[src/rtl/instr_fetch_unit_pkg.sv]
// Shared AVR fetch definitions: FSM state encodings, NOP and two-word opcode patterns.
// Latency: n/a (types, constants and a pure combinational helper only).
// Backpressure: n/a.
//
// Contents:
//   fetch_state_t  PRIME (ROM refill after reset/flush), RUN (normal), EXT (two-word presented)
//   OPC_NOP        value the ROM output registers hold after a clear
//   is_two_word()  true for LDS/STS (1001 00xd dddd 0000) and JMP/CALL (1001 010k kkkk 11xk)
package instr_fetch_unit_pkg;

  typedef enum logic [1:0] {
    ST_PRIME = 2'd0,
    ST_RUN   = 2'd1,
    ST_EXT   = 2'd2
  } fetch_state_t;

  localparam logic [15:0] OPC_NOP            = 16'h0000;

  localparam logic [15:0] TW_LDS_STS_MASK    = 16'hFC0F;
  localparam logic [15:0] TW_LDS_STS_MATCH   = 16'h9000;
  localparam logic [15:0] TW_JMP_CALL_MASK   = 16'hFE0C;
  localparam logic [15:0] TW_JMP_CALL_MATCH  = 16'h940C;

  function automatic logic is_two_word(input logic [15:0] w);
    return ((w & TW_LDS_STS_MASK)  == TW_LDS_STS_MATCH) ||
           ((w & TW_JMP_CALL_MASK) == TW_JMP_CALL_MATCH);
  endfunction

endpackage

[src/rtl/d_flip_flop_multi_bit_en.sv]
// Generic WIDTH-bit register with load enable and synchronous active-low clear.
// Latency: 1 clk from d/en to q.
// Backpressure: none; en=0 simply holds the stored value.
//
// Ports:
//   clk    rising-edge clock
//   clr_n  synchronous clear to RST_VAL, active-low, dominates en
//   en     load d on the next rising edge
//   d      next value
//   q      stored value
module d_flip_flop_multi_bit_en #(
  parameter int               WIDTH   = 8,
  parameter logic [WIDTH-1:0] RST_VAL = '0
) (
  input  logic             clk,
  input  logic             clr_n,
  input  logic             en,
  input  logic [WIDTH-1:0] d,
  output logic [WIDTH-1:0] q
);

  always_ff @(posedge clk) begin
    if (!clr_n) begin
      q <= RST_VAL;
    end else if (en) begin
      q <= d;
    end
  end

endmodule

[src/rtl/instr_fetch_unit.sv]
// AVR instruction fetch: drives dual_ROM addresses, assembles {Qa,Qb} opcodes and fetches
// the extension word of two-word opcodes. Latency: 1 clk ROM read; first opcode valid 1 clk
// after PRIME. Backpressure: stall holds PC and ROM output registers; branch/skip flush to NOP.
//
// Ports:
//   clk, clr_n                 clock and synchronous active-low reset
//   stall                      decoder cannot accept the presented instruction
//   branch_en, branch_target   redirect the PC (highest priority after reset)
//   skip_en                    discard the presented instruction
//   rom_qa, rom_qb             dual_ROM registered outputs (high / low opcode byte)
//   rom_addr_a, rom_addr_b     odd / even byte address of the current PC word
//   rom_en_reg, rom_clr_reg_n  dual_ROM output register enable / clear
//   instr, instr_ext           presented opcode and its extension word (0 if single-word)
//   instr_valid                presentation valid; consumed when instr_valid & ~stall
//   instr_two_word             presented opcode is two-word
//   instr_pc, pc_next          word address of the presented opcode and of its successor
//
// The PC always points one word ahead of the word sitting in the ROM output registers,
// so in RUN the invariant pc == instr_pc + 1 holds and in EXT pc == instr_pc + 2.
module instr_fetch_unit
  import instr_fetch_unit_pkg::*;
#(
  parameter int                  PC_WIDTH     = 14,
  parameter logic [PC_WIDTH-1:0] RESET_VECTOR = '0
) (
  input  logic                clk,
  input  logic                clr_n,
  input  logic                stall,
  input  logic                branch_en,
  input  logic [PC_WIDTH-1:0] branch_target,
  input  logic                skip_en,
  input  logic [7:0]          rom_qa,
  input  logic [7:0]          rom_qb,
  output logic [PC_WIDTH:0]   rom_addr_a,
  output logic [PC_WIDTH:0]   rom_addr_b,
  output logic                rom_en_reg,
  output logic                rom_clr_reg_n,
  output logic [15:0]         instr,
  output logic [15:0]         instr_ext,
  output logic                instr_valid,
  output logic                instr_two_word,
  output logic [PC_WIDTH-1:0] instr_pc,
  output logic [PC_WIDTH-1:0] pc_next
);

  localparam logic [PC_WIDTH-1:0] PC_ONE = PC_WIDTH'(1);
  localparam logic [PC_WIDTH-1:0] PC_TWO = PC_WIDTH'(2);

  fetch_state_t        state_q, state_d;
  logic [PC_WIDTH-1:0] pc_q, pc_d;
  logic [PC_WIDTH-1:0] instr_pc_q;
  logic [15:0]         op_hold_q;
  logic [15:0]         rom_word;
  logic                tw_det;
  logic                pc_en;
  logic                instr_pc_en;
  logic                op_hold_en;
  logic                fetch_en;
  logic                flush;

  assign rom_word = {rom_qa, rom_qb};
  assign tw_det   = is_two_word(rom_word);

  // ---------------------------------------------------------------------------
  // Registers
  // ---------------------------------------------------------------------------
  always_ff @(posedge clk) begin
    if (!clr_n) begin
      state_q <= ST_PRIME;
    end else begin
      state_q <= state_d;
    end
  end

  d_flip_flop_multi_bit_en #(
    .WIDTH   (PC_WIDTH),
    .RST_VAL (RESET_VECTOR)
  ) u_pc (
    .clk   (clk),
    .clr_n (clr_n),
    .en    (pc_en),
    .d     (pc_d),
    .q     (pc_q)
  );

  // instr_pc only ever takes the current PC: the word just being loaded into the ROM
  // output registers is the one that will be presented next.
  d_flip_flop_multi_bit_en #(
    .WIDTH   (PC_WIDTH),
    .RST_VAL ('0)
  ) u_instr_pc (
    .clk   (clk),
    .clr_n (clr_n),
    .en    (instr_pc_en),
    .d     (pc_q),
    .q     (instr_pc_q)
  );

  d_flip_flop_multi_bit_en #(
    .WIDTH   (16),
    .RST_VAL (OPC_NOP)
  ) u_op_hold (
    .clk   (clk),
    .clr_n (clr_n),
    .en    (op_hold_en),
    .d     (rom_word),
    .q     (op_hold_q)
  );

  // ---------------------------------------------------------------------------
  // Next-state and register-enable logic
  // Priority: branch_en > skip_en > stall (reset is handled in the registers).
  // fetch_en marks every cycle in which the PC advances, so the ROM output
  // registers always track the PC; this includes the two cases that advance
  // regardless of stall (pulling in an extension word, and a skipped single-word).
  // ---------------------------------------------------------------------------
  always_comb begin
    state_d     = state_q;
    pc_d        = pc_q + PC_ONE;
    pc_en       = 1'b0;
    instr_pc_en = 1'b0;
    op_hold_en  = 1'b0;
    fetch_en    = 1'b0;
    flush       = 1'b0;

    unique case (state_q)
      ST_PRIME: begin
        pc_en       = 1'b1;
        instr_pc_en = 1'b1;
        fetch_en    = 1'b1;
        state_d     = ST_RUN;
      end

      ST_RUN: begin
        if (tw_det) begin
          pc_en    = 1'b1;
          fetch_en = 1'b1;
          if (skip_en) begin
            // Step past the extension word and throw away both halves.
            flush   = 1'b1;
            state_d = ST_PRIME;
          end else begin
            op_hold_en = 1'b1;
            state_d    = ST_EXT;
          end
        end else if (skip_en || !stall) begin
          pc_en       = 1'b1;
          instr_pc_en = 1'b1;
          fetch_en    = 1'b1;
        end
      end

      ST_EXT: begin
        if (!stall) begin
          pc_en       = 1'b1;
          instr_pc_en = 1'b1;
          fetch_en    = 1'b1;
          state_d     = ST_RUN;
        end
      end

      default: begin
        state_d = ST_PRIME;
      end
    endcase

    if (branch_en) begin
      pc_d        = branch_target;
      pc_en       = 1'b1;
      instr_pc_en = 1'b0;
      op_hold_en  = 1'b0;
      flush       = 1'b1;
      state_d     = ST_PRIME;
    end
  end

  // ---------------------------------------------------------------------------
  // Outputs
  // ---------------------------------------------------------------------------
  always_comb begin
    instr          = rom_word;
    instr_ext      = OPC_NOP;
    instr_valid    = 1'b0;
    instr_two_word = 1'b0;

    unique case (state_q)
      ST_RUN: begin
        // A two-word opcode is hidden for one cycle while its extension is fetched.
        instr_valid = ~tw_det;
      end
      ST_EXT: begin
        instr          = op_hold_q;
        instr_ext      = rom_word;
        instr_valid    = 1'b1;
        instr_two_word = 1'b1;
      end
      default: begin
        instr_valid = 1'b0;
      end
    endcase
  end

  assign rom_addr_a    = {pc_q, 1'b1};
  assign rom_addr_b    = {pc_q, 1'b0};
  assign rom_en_reg    = fetch_en;
  assign rom_clr_reg_n = clr_n & ~flush;

  assign instr_pc = instr_pc_q;
  assign pc_next  = instr_pc_q + (instr_two_word ? PC_TWO : PC_ONE);

endmodule

[config.mk]
export PLATFORM = asap7
export DESIGN_NAME = instr_fetch_unit
export DESIGN_NICKNAME = d
export VERILOG_FILES = /design/src/rtl/instr_fetch_unit_pkg.sv /design/src/rtl/d_flip_flop_multi_bit_en.sv /design/src/rtl/instr_fetch_unit.sv
export SDC_FILE = /design/constraint.sdc
export NUM_CORES = 1
export LEC_CHECK = 0
export BUFFER_PORTS_ARGS = -buffer_cell BUFx2_ASAP7_75t_R
export CORE_AREA = 1 1 11.6 9.2
export CORNER = BC
export CTS_BUF_LIST = BUFx4_ASAP7_75t_R BUFx8_ASAP7_75t_R
export DETAILED_ROUTE_END_ITERATION = 8
export DIE_AREA = 0 0 12.6 10.2
export PLACE_DENSITY = 0.79
export SLEW_MARGIN = 20
export SYNTH_ARGS = -nofsm -noshare
export SYNTH_HDL_FRONTEND = slang
export SYNTH_SLANG_ARGS = --single-unit
[constraint.sdc]
# times in ps, capacitances in fF
create_clock -name clk -period 260 [get_ports clk]
set_input_delay 39 -clock clk [delete_from_list [all_inputs] [get_ports clk]]
set_output_delay 39 -clock clk [all_outputs]
set_load 5 [all_outputs]
==> results of run 1 <==
-- registers in the layout (all words and copies together) (netlist names) --
| register | flops |
|---|---|
| u_pc.q | 14 |
| u_op_hold.q | 16 |
| u_instr_pc.q | 14 |
| state_q | 2 |
-- power by group --
part	internal (µW)	total [µW]	switching [µW]
Sequential	278	292	14.0
Combinational	80.3	189	108
Clock	58.0	166	107
Total	417	646	230
-- path summary, 6_finish.rpt --
kind                                  startpoint               to  slack (ps)  cells after the start
worst max-delay path                  state_q[0]       pc_next[8]         -14                      8
worst min-delay path            branch_target[4]        u_pc.q[4]           5                      2
worst max register to register         u_pc.q[1]       u_pc.q[12]          33                      6
worst min register to register   u_op_hold.q[12]  u_op_hold.q[12]          38                      1
-- stage by stage --
stage | util, % | power (µW) | setup TNS (ps)
final | 63.8 | 646 | -57.6
after CTS | 63.2 | 646 | -54.2
after global routing | 63.8 | 661 | -162
after detailed placement | 60.8 | 484 | 0
after global placement | 60.8 | 483 | 0
after floorplan | - | 433 | 0
-- routing by layer --
layer	vias up	GRT usage [%]	part of all wire (%)
M1	1443	-	-
M2	1861	20.5	37
M3	257	18.3	47
M4	101	2.61	9.3
M5	0	3.68	7.4
M6	0	0	0
M7	-	0	0
-- cells in the mapped netlist (8+ instances only) --
cell       n  area [µm²]
DFFHQNx1  46        13.4
INVx1     40        1.75
BUFx2     32        2.33
OA211x2   30        3.50
AND3x1    29        2.54
NAND2x1   29        2.54
NOR2x1    25        2.19
AO21x1    20        1.75
XNOR2x2   15        2.41
OR3x1     14        1.22
AND2x2    10       0.875
OA21x2     8       0.816
OR2x2      8       0.700
-- cells in the final DEF, fill, tap and decap left out, drive strengths merged, types with 3 or more instances in the layout --
cell type and n:
OR4 5, AND3 29, AO32 6, AO22 3
NOR2 28, DFFHQN 46, AND2 10, AOI21 3
OA21 8, OA211 30, AND5 3, BUF 153
OR3 14, XNOR2 15, AO21 20, INV 43
OAI21 5, NAND2 30, OR2 8, OR5 7
-- repair_timing --
item,CTS,global route
gates resized for setup,23,4
setup endpoints to repair,21,24
setup buffers,5,4
pin swaps,6,3
-- cell type report --
class	instances	share of cell area (%)
clock buffers	5	0.938
multi-input cells	232	44.9
tie cells	2	0.161
inverters	41	3.38
well taps	60	3.22
clock inverters	3	1.02
repair buffers	148	21.7
flip-flops and latches	46	24.7
-- cells by family after synthesis --
kind of cell	Yosys count	share of synthesized area [%]
AOI/OAI and AO/OA	79	21.1
xor gates and xnor gates	15	5.63
buffers and inverters	78	11.4
DFF	46	31.4
other	2	0.205
and+or+nand+nor	138	30.3
==> flow_metrics.env, run 1 <==
export IMPL_status="finished, violations left"
export IMPL_violations="negative setup slack"
export IMPL_clkSlewWorstSetupHoldPaths_ps=22
export IMPL_viasPerCell=6.82
export IMPL_yosys_warnings=1
export IMPL_path_max_fanout=3
export IMPL_cts_max_path_buffers=2
export IMPL_antenna_cells=0
export IMPL_wl_m4_um=93
export IMPL_ir_drop_mv=4.58
export IMPL_start_kind="register"
export IMPL_powerDensity_nw_per_um2=11900
export IMPL_crit_buf_inv=3
export IMPL_place_inst=520
export IMPL_end_kind="output pin"
export IMPL_drive_above_1_share_pct=50.5
export IMPL_gp_congestion=0.554
export IMPL_crit_chain="INVx2, OA21x2, OR5x1, BUFx3, OR3x1, OR2x2, XNOR2x2, BUFx6f"
export IMPL_synthesis_area_um2=42.8
export IMPL_cts_buffers=5
export IMPL_critPathMaxStageDelay_ps=44
export IMPL_areaGrowthSynthToFinish_pct=27.2
export IMPL_rows=30
export IMPL_hp_class="input pin to register"
export IMPL_cts_hold_buf=0
export IMPL_core_um2=85.3
export IMPL_dr_wl_m3_um=464
export IMPL_place_area_um2=51.9
export IMPL_syn_inst=358
export IMPL_synth_cell_type_count=34
export IMPL_critPathTopFamily="simple AND/OR/NAND/NOR gates"
export IMPL_crit_arrival_ps=235
export IMPL_numClockSinks=46
export IMPL_grt_remaining_overflow=0
export IMPL_drc=0
export IMPL_cts_tree="done"
export IMPL_post_dp_hpwl_um=782
export IMPL_drtIter0Drc=93
export IMPL_multi_input_area_um2=24.4
export IMPL_setup_viol=6
export IMPL_track_usage_pct=9.24
export IMPL_nFillCells=476
export IMPL_clock_skew_ps=3.56
export IMPL_die_y_um=10.2
export IMPL_htreeDepth=2
export IMPL_ys_flop_type="DFFHQNx1"
export IMPL_clk_latency_ps=45
export IMPL_holdWs_ps=5.37
export IMPL_grt_max_degree=30
export IMPL_required_ps=221
export IMPL_dp_slack_ps=11.9
export IMPL_worst_pin_slew_ps=70.9
export IMPL_max_slew_margin_rel_pct=77.8
export IMPL_numPortBuffers=126
export IMPL_vias=3662
export IMPL_slew_viol_final=0
export IMPL_m2_length_um=364
export IMPL_chipWidth_um=12.6
export IMPL_syn_nets=393
export IMPL_seqCellArea_um2=13.4
export IMPL_p_leak_uw=0.0354
export IMPL_instances_no_fill=537
export IMPL_syn_mean_instance_area_um2=0.119
export IMPL_critPathKind="register to output pin"
export IMPL_die_area_um2=129
export IMPL_hold_viol_final=0
export IMPL_final_area_um2=54.4
export IMPL_ys_ff_latch=46
export IMPL_ant_nets=0
export IMPL_max_freq_mhz=3650
export IMPL_wirelength_um=996
export IMPL_post_route_min_period_ps=274
export IMPL_nets=511
export IMPL_grt_pass1_vias=3504
export IMPL_io_pins=129
export IMPL_drtPass1Iterations=3
export IMPL_fin_crit_sh_pct=105
export IMPL_cts_root_buf="BUFx4"
export IMPL_grt_pass1_wl_um=1580
export IMPL_cp_slowest_cell="DFFHQNx1"
export IMPL_grt_setup_unrepaired="yes"
export IMPL_ys_seq_area_share_pct=31.4
export IMPL_worst_slack_ps=-14.2
export IMPL_initial_core_util_pct=50.1
export IMPL_synthArstFlopShare_pct=0
export IMPL_maxCapViolations=0
export IMPL_avgRoutedWirePerCell_um=1.85
(Power assumes the default switching activity.)
==> run 2, diff against run 1 <==
--- a/config.mk
+++ b/config.mk
@@ -11,6 +11,7 @@
 export CTS_BUF_LIST = BUFx4_ASAP7_75t_R BUFx8_ASAP7_75t_R
 export DETAILED_ROUTE_END_ITERATION = 8
 export DIE_AREA = 0 0 12.6 10.2
+export GPL_TIMING_DRIVEN = 0
 export PLACE_DENSITY = 0.79
 export SLEW_MARGIN = 20
 export SYNTH_ARGS = -nofsm -noshare
==> flow_metrics.env, run 2 (synthesized netlist as in run 1, its figures left out) <==
export IMPL_post_dp_hpwl_um=840
export IMPL_core_um2=85.3
export IMPL_grt_remaining_overflow=0
export IMPL_drtIter0Drc=100
export IMPL_setup_viol=6
export IMPL_required_ps=221
export IMPL_track_usage_pct=10.0
export IMPL_holdPathStages=2
export IMPL_reg2reg_depth=6
export IMPL_drc=0
export IMPL_seqPwrFrac_pct=45.3
export IMPL_viasPerCell=6.79
export IMPL_r2r_start="u_pc.q[0]"
export IMPL_holdWs_ps=6.37
export IMPL_use_m4_pct=2.43
export IMPL_critPathKind="register to output pin"
export IMPL_biggestRegsByFlops="u_op_hold.q (16), u_instr_pc.q (14), u_pc.q (14)"
export IMPL_p_leak_uw=0.0372
export IMPL_clkSlewWorstSetupHoldPaths_ps=20
export IMPL_hp_class="input pin to register"
export IMPL_max_slew_margin_rel_pct=85.1
export IMPL_fin_crit_sh_pct=105
export IMPL_cts_max_path_buffers=2
export IMPL_whs_endpoint="u_pc.q[9]"
export IMPL_path_max_fanout=4
export IMPL_slew_viol_final=0
export IMPL_chipWidth_um=12.6
export IMPL_die_y_um=10.2
export IMPL_cts_hold_buf=0
export IMPL_final_cell_mix="BUFx2, DFFHQNx1, INVx1, OA211x2"
export IMPL_swShare_pct=33.4
export IMPL_reg2reg_to="u_pc.q[12]"
export IMPL_end_kind="output pin"
export IMPL_htreeDepth=2
export IMPL_numPortBuffers=125
export IMPL_drive_above_1_share_pct=52.8
export IMPL_cts_buffers=5
export IMPL_reg2reg_slack_ps=27
export IMPL_gr_usage_m2_pct=22.9
export IMPL_grt_max_degree=15
export IMPL_final_setup_tns_ps=-52.5
export IMPL_ir_drop_mv=3.94
export IMPL_grt_setup_unrepaired="yes"
export IMPL_crit_arrival_ps=234
export IMPL_drtPass1Iterations=4
export IMPL_combPwrFrac_pct=30.2
export IMPL_post_route_min_period_ps=273
export IMPL_switching_power_uw=217
export IMPL_p_int_uw=432
export IMPL_grt_pass1_wl_um=1670
export IMPL_powerDensity_nw_per_um2=11600
export IMPL_nets=534
export IMPL_max_freq_mhz=3670
export IMPL_largest_reg_flops=16
export IMPL_layout_commonest_cell="BUFx2"
export IMPL_place_area_um2=53.6
export IMPL_vias=3802
export IMPL_clock_skew_ps=2.72
export IMPL_final_core_util_pct=65.7
export IMPL_clock_power_share_pct=24.5
export IMPL_final_area_um2=56.0
export IMPL_cts_root_buf="BUFx4"
export IMPL_antenna_cells=0
export IMPL_numClockSinks=46
export IMPL_maxCapViolations=0
export IMPL_grt_pass1_vias=3550
export IMPL_violations="negative setup slack"
export IMPL_gp_congestion=0.581
export IMPL_cts_tree="done"
export IMPL_areaGrowthSynthToFinish_pct=31.1
export IMPL_ant_nets=0
export IMPL_globalRoute_busiestLayer="M2"
export IMPL_status="finished, violations left"
export IMPL_worst_pin_slew_ps=47.6
export IMPL_worst_slack_ps=-12.8
export IMPL_clk_latency_ps=43
export IMPL_avgRoutedWirePerCell_um=1.91
export IMPL_io_pins=129
export IMPL_wirelength_um=1070
export IMPL_largest_register="u_op_hold.q"
export IMPL_die_area_um2=129
export IMPL_use_m3_pct=18.9
export IMPL_initial_core_util_pct=50.1
export IMPL_holdCritStartpoint="branch_target[9]"
export IMPL_hold_viol_final=0
export IMPL_start_kind="register"
export IMPL_rows=30
run 2: cell type report:
class / count / area [µm²]
plain buffers: 37 / 3.09
clock buffers: 6 / 0.685
clock inverters: 2 / 0.146
fillers: 466 / 29.2
inverters: 41 / 1.84
multi-input cells: 232 / 24.5
flip-flops and latches: 46 / 13.4
well taps: 60 / 1.75
tie cells: 2 / 0.0875
repair buffers: 134 / 10.5
run 2: how the worst max path moves through the flow:
stage | start | end | slack (ps) | cells past startpoint
after floorplan | state_q[0] | pc_next[13] | 7 | 6
after global placement | state_q[0] | pc_next[13] | -16 | 7
after detailed placement | state_q[0] | pc_next[13] | -17 | 7
after CTS | state_q[0] | pc_next[13] | -13 | 7
after global routing | state_q[0] | pc_next[13] | -20 | 7
final | state_q[0] | pc_next[13] | -13 | 7
run 2: what timing repair did:
| action | CTS | global route |
|---|---|---|
| endpoints found under the setup margin | 25 | 21 |
| setup buffers | 9 | 1 |
| cloned | 0 | 0 |
| pin swaps | 6 | 3 |
| resized for setup | 27 | 6 |
| endpoints found under the hold margin | 0 | 0 |
run 2: per-stage QoR:
step | std cells | power (µW) | worst slack [ps]
finish | 560 | 649 | -12.8
global route | 560 | 663 | -20.1
CTS | 560 | 648 | -13.2
detailed placement | 543 | 492 | -17.2
global placement | 543 | 491 | -16.4
floorplan | 358 | 433 | 6.54
run 2: layer usage:
layer  up-vias  part of all wire, %  wire [µm]
M4          98                  9.6        102
M3         267                   46        486
M1        1490                    -          -
M6           0                    0          0
M2        1947                   37        392
M7           -                    0          0
M5           0                  8.0         85
run 2: power groups by stage:
stage	Combinational [µW]	Sequential [µW]	Clock (µW)
2_1_floorplan	131	302	0
3_3_place_gp	187	304	0
3_5_place_dp	188	304	0
4_1_cts	195	294	159
5_1_grt	202	295	166
6_report	196	294	159
run 2: critical path, cell delays in order (launching register included):
cell and delay, ps:
DFFHQNx1 44, INVx2 8, OA21x2 19, OR5x1 29, OR3x2 29, OR4x1 25, XNOR2x2 22, BUFx6f 14
==> run 3, diff against run 2 <==
--- a/config.mk
+++ b/config.mk
@@ -13,6 +13,7 @@
 export DIE_AREA = 0 0 12.6 10.2
 export GPL_TIMING_DRIVEN = 0
 export PLACE_DENSITY = 0.79
+export RECOVER_POWER = 100
 export SLEW_MARGIN = 20
 export SYNTH_ARGS = -nofsm -noshare
 export SYNTH_HDL_FRONTEND = slang
==> flow_metrics.env, run 3 (synthesized netlist as in run 1, its figures left out) <==
export IMPL_drtPass1Iterations=4
export IMPL_combPwrFrac_pct=30.1
export IMPL_hold_viol_final=0
export IMPL_ant_nets=0
export IMPL_fin_crit_sh_pct=105
export IMPL_p_int_uw=431
export IMPL_htreeDepth=2
export IMPL_dr_wl_m3_um=484
export IMPL_powerDensity_nw_per_um2=11700
export IMPL_cts_max_path_buffers=2
export IMPL_io_pins=129
export IMPL_drive_above_1_share_pct=52.0
export IMPL_wirelength_um=1070
export IMPL_die_y_um=10.2
export IMPL_rows=30
export IMPL_numClockSinks=46
export IMPL_path_max_fanout=4
export IMPL_start_kind="register"
export IMPL_grt_setup_unrepaired="yes"
export IMPL_grt_remaining_overflow=0
export IMPL_clk_latency_ps=43
export IMPL_drtIter0Drc=110
export IMPL_cts_tree="done"
export IMPL_cts_buffers=5
export IMPL_clock_skew_ps=2.63
export IMPL_nFillCells=476
export IMPL_initial_core_util_pct=50.1
export IMPL_layout_commonest_cell="BUFx2"
export IMPL_die_area_um2=129
export IMPL_final_area_um2=55.5
export IMPL_final_cell_mix="BUFx2, DFFHQNx1, INVx1, NAND2x1, OA211x2"
export IMPL_vias=3827
export IMPL_p_leak_uw=0.0359
export IMPL_clock_power_share_pct=24.5
export IMPL_largest_reg_flops=16
export IMPL_slew_viol_final=0
export IMPL_m2_length_um=407
export IMPL_critPathKind="register to output pin"
export IMPL_grt_max_degree=15
export IMPL_max_slew_margin_rel_pct=74.3
export IMPL_grt_pass1_vias=3550
export IMPL_setup_viol=8
export IMPL_maxCapViolations=0
export IMPL_max_freq_mhz=3660
export IMPL_viasPerCell=6.83
export IMPL_track_usage_pct=10.0
export IMPL_place_area_um2=53.6
export IMPL_post_route_min_period_ps=273
export IMPL_switching_power_uw=217
export IMPL_avgRoutedWirePerCell_um=1.92
export IMPL_violations="negative setup slack"
export IMPL_gp_congestion=0.581
export IMPL_core_um2=85.3
export IMPL_place_inst=543
export IMPL_ir_drop_mv=4.32
export IMPL_worst_pin_slew_ps=82.2
export IMPL_required_ps=221
export IMPL_hp_class="input pin to register"
export IMPL_status="finished, violations left"
export IMPL_clkSlewWorstSetupHoldPaths_ps=20
export IMPL_holdWs_ps=6.38
export IMPL_swShare_pct=33.4
export IMPL_grt_pass1_wl_um=1670
export IMPL_instances_no_fill=560
export IMPL_antenna_cells=0
export IMPL_post_dp_hpwl_um=840
export IMPL_nets=534
export IMPL_chipWidth_um=12.6
export IMPL_crit_arrival_ps=234
export IMPL_end_kind="output pin"
export IMPL_worst_slack_ps=-12.9
export IMPL_dp_slack_ps=-17.2
export IMPL_numPortBuffers=125
export IMPL_wl_m4_um=96
export IMPL_biggestRegsByFlops="u_op_hold.q (16), u_instr_pc.q (14), u_pc.q (14)"
export IMPL_seqPwrFrac_pct=45.3
export IMPL_cts_root_buf="BUFx4"
export IMPL_largest_register="u_op_hold.q"
export IMPL_drc=0
export IMPL_areaGrowthSynthToFinish_pct=29.7
==> run 3: power groups by stage <==
stage | Combinational, µW | Clock, µW | Sequential (µW)
after CTS | 195 | 159 | 294
after global placement | 187 | 0 | 304
after detailed placement | 188 | 0 | 304
final | 195 | 159 | 294
after global routing | 201 | 166 | 295
after floorplan | 131 | 0 | 302
==> run 3: cell type report <==
type,count,area [µm²],share of cell area (%)
buffer,37,2.73,4.92
inverter,41,1.82,3.29
clock buffer,6,0.685,1.24
sequential,46,13.4,24.2
timing repair buffer,134,10.5,18.9
multi-input combinational,232,24.3,43.9
clock inverter,2,0.146,0.263
tie,2,0.0875,0.158
tap,60,1.75,3.15
==> run 3: routing by layer <==
metal	vias to the layer above	global-route usage [%]	part of all wire, %
M7	-	0	0
M6	0	0	0
M5	0	4.82	7.8
M4	101	2.43	8.9
M3	280	18.9	45
M2	1956	22.9	38
M1	1490	-	-
==> run 3: per-stage QoR <==
| step | TNS [ps] | total power (µW) | utilization [%] |
|---|---|---|---|
| after global routing | -249 | 662 | 65.0 |
| after detailed placement | -40.8 | 492 | 62.9 |
| after CTS | -54.8 | 648 | 65.5 |
| after floorplan | 0 | 433 | - |
| after global placement | -37.7 | 491 | 62.9 |
| final | -57.7 | 648 | 65.0 |
==> run 3: repair_timing <==
action,in CTS,in global routing
gates resized for setup,27,6
pin swaps,6,3
hold buffers,0,0
endpoints found under the setup margin,25,21
endpoints found under the hold margin,0,0
setup buffers,9,1
==> run 3: final timing paths <==
kind / start / end / slack (ps) / depth (start not counted)
setup / recovery: state_q[0] / pc_next[13] / -13 / 7
hold / removal: branch_target[9] / u_pc.q[9] / 6 / 2
setup reg to reg: state_q[1] / u_instr_pc.q[4] / 13 / 8
hold reg to reg: u_op_hold.q[15] / u_op_hold.q[15] / 38 / 1
==> run 3: critical path, stage by stage (launching register included) <==
cell,delay [ps]
DFFHQNx1,44
INVx2,8
OA21x2,19
OR5x1,29
OR3x2,29
OR4x1,25
XNOR2x2,22
BUFx6f,14
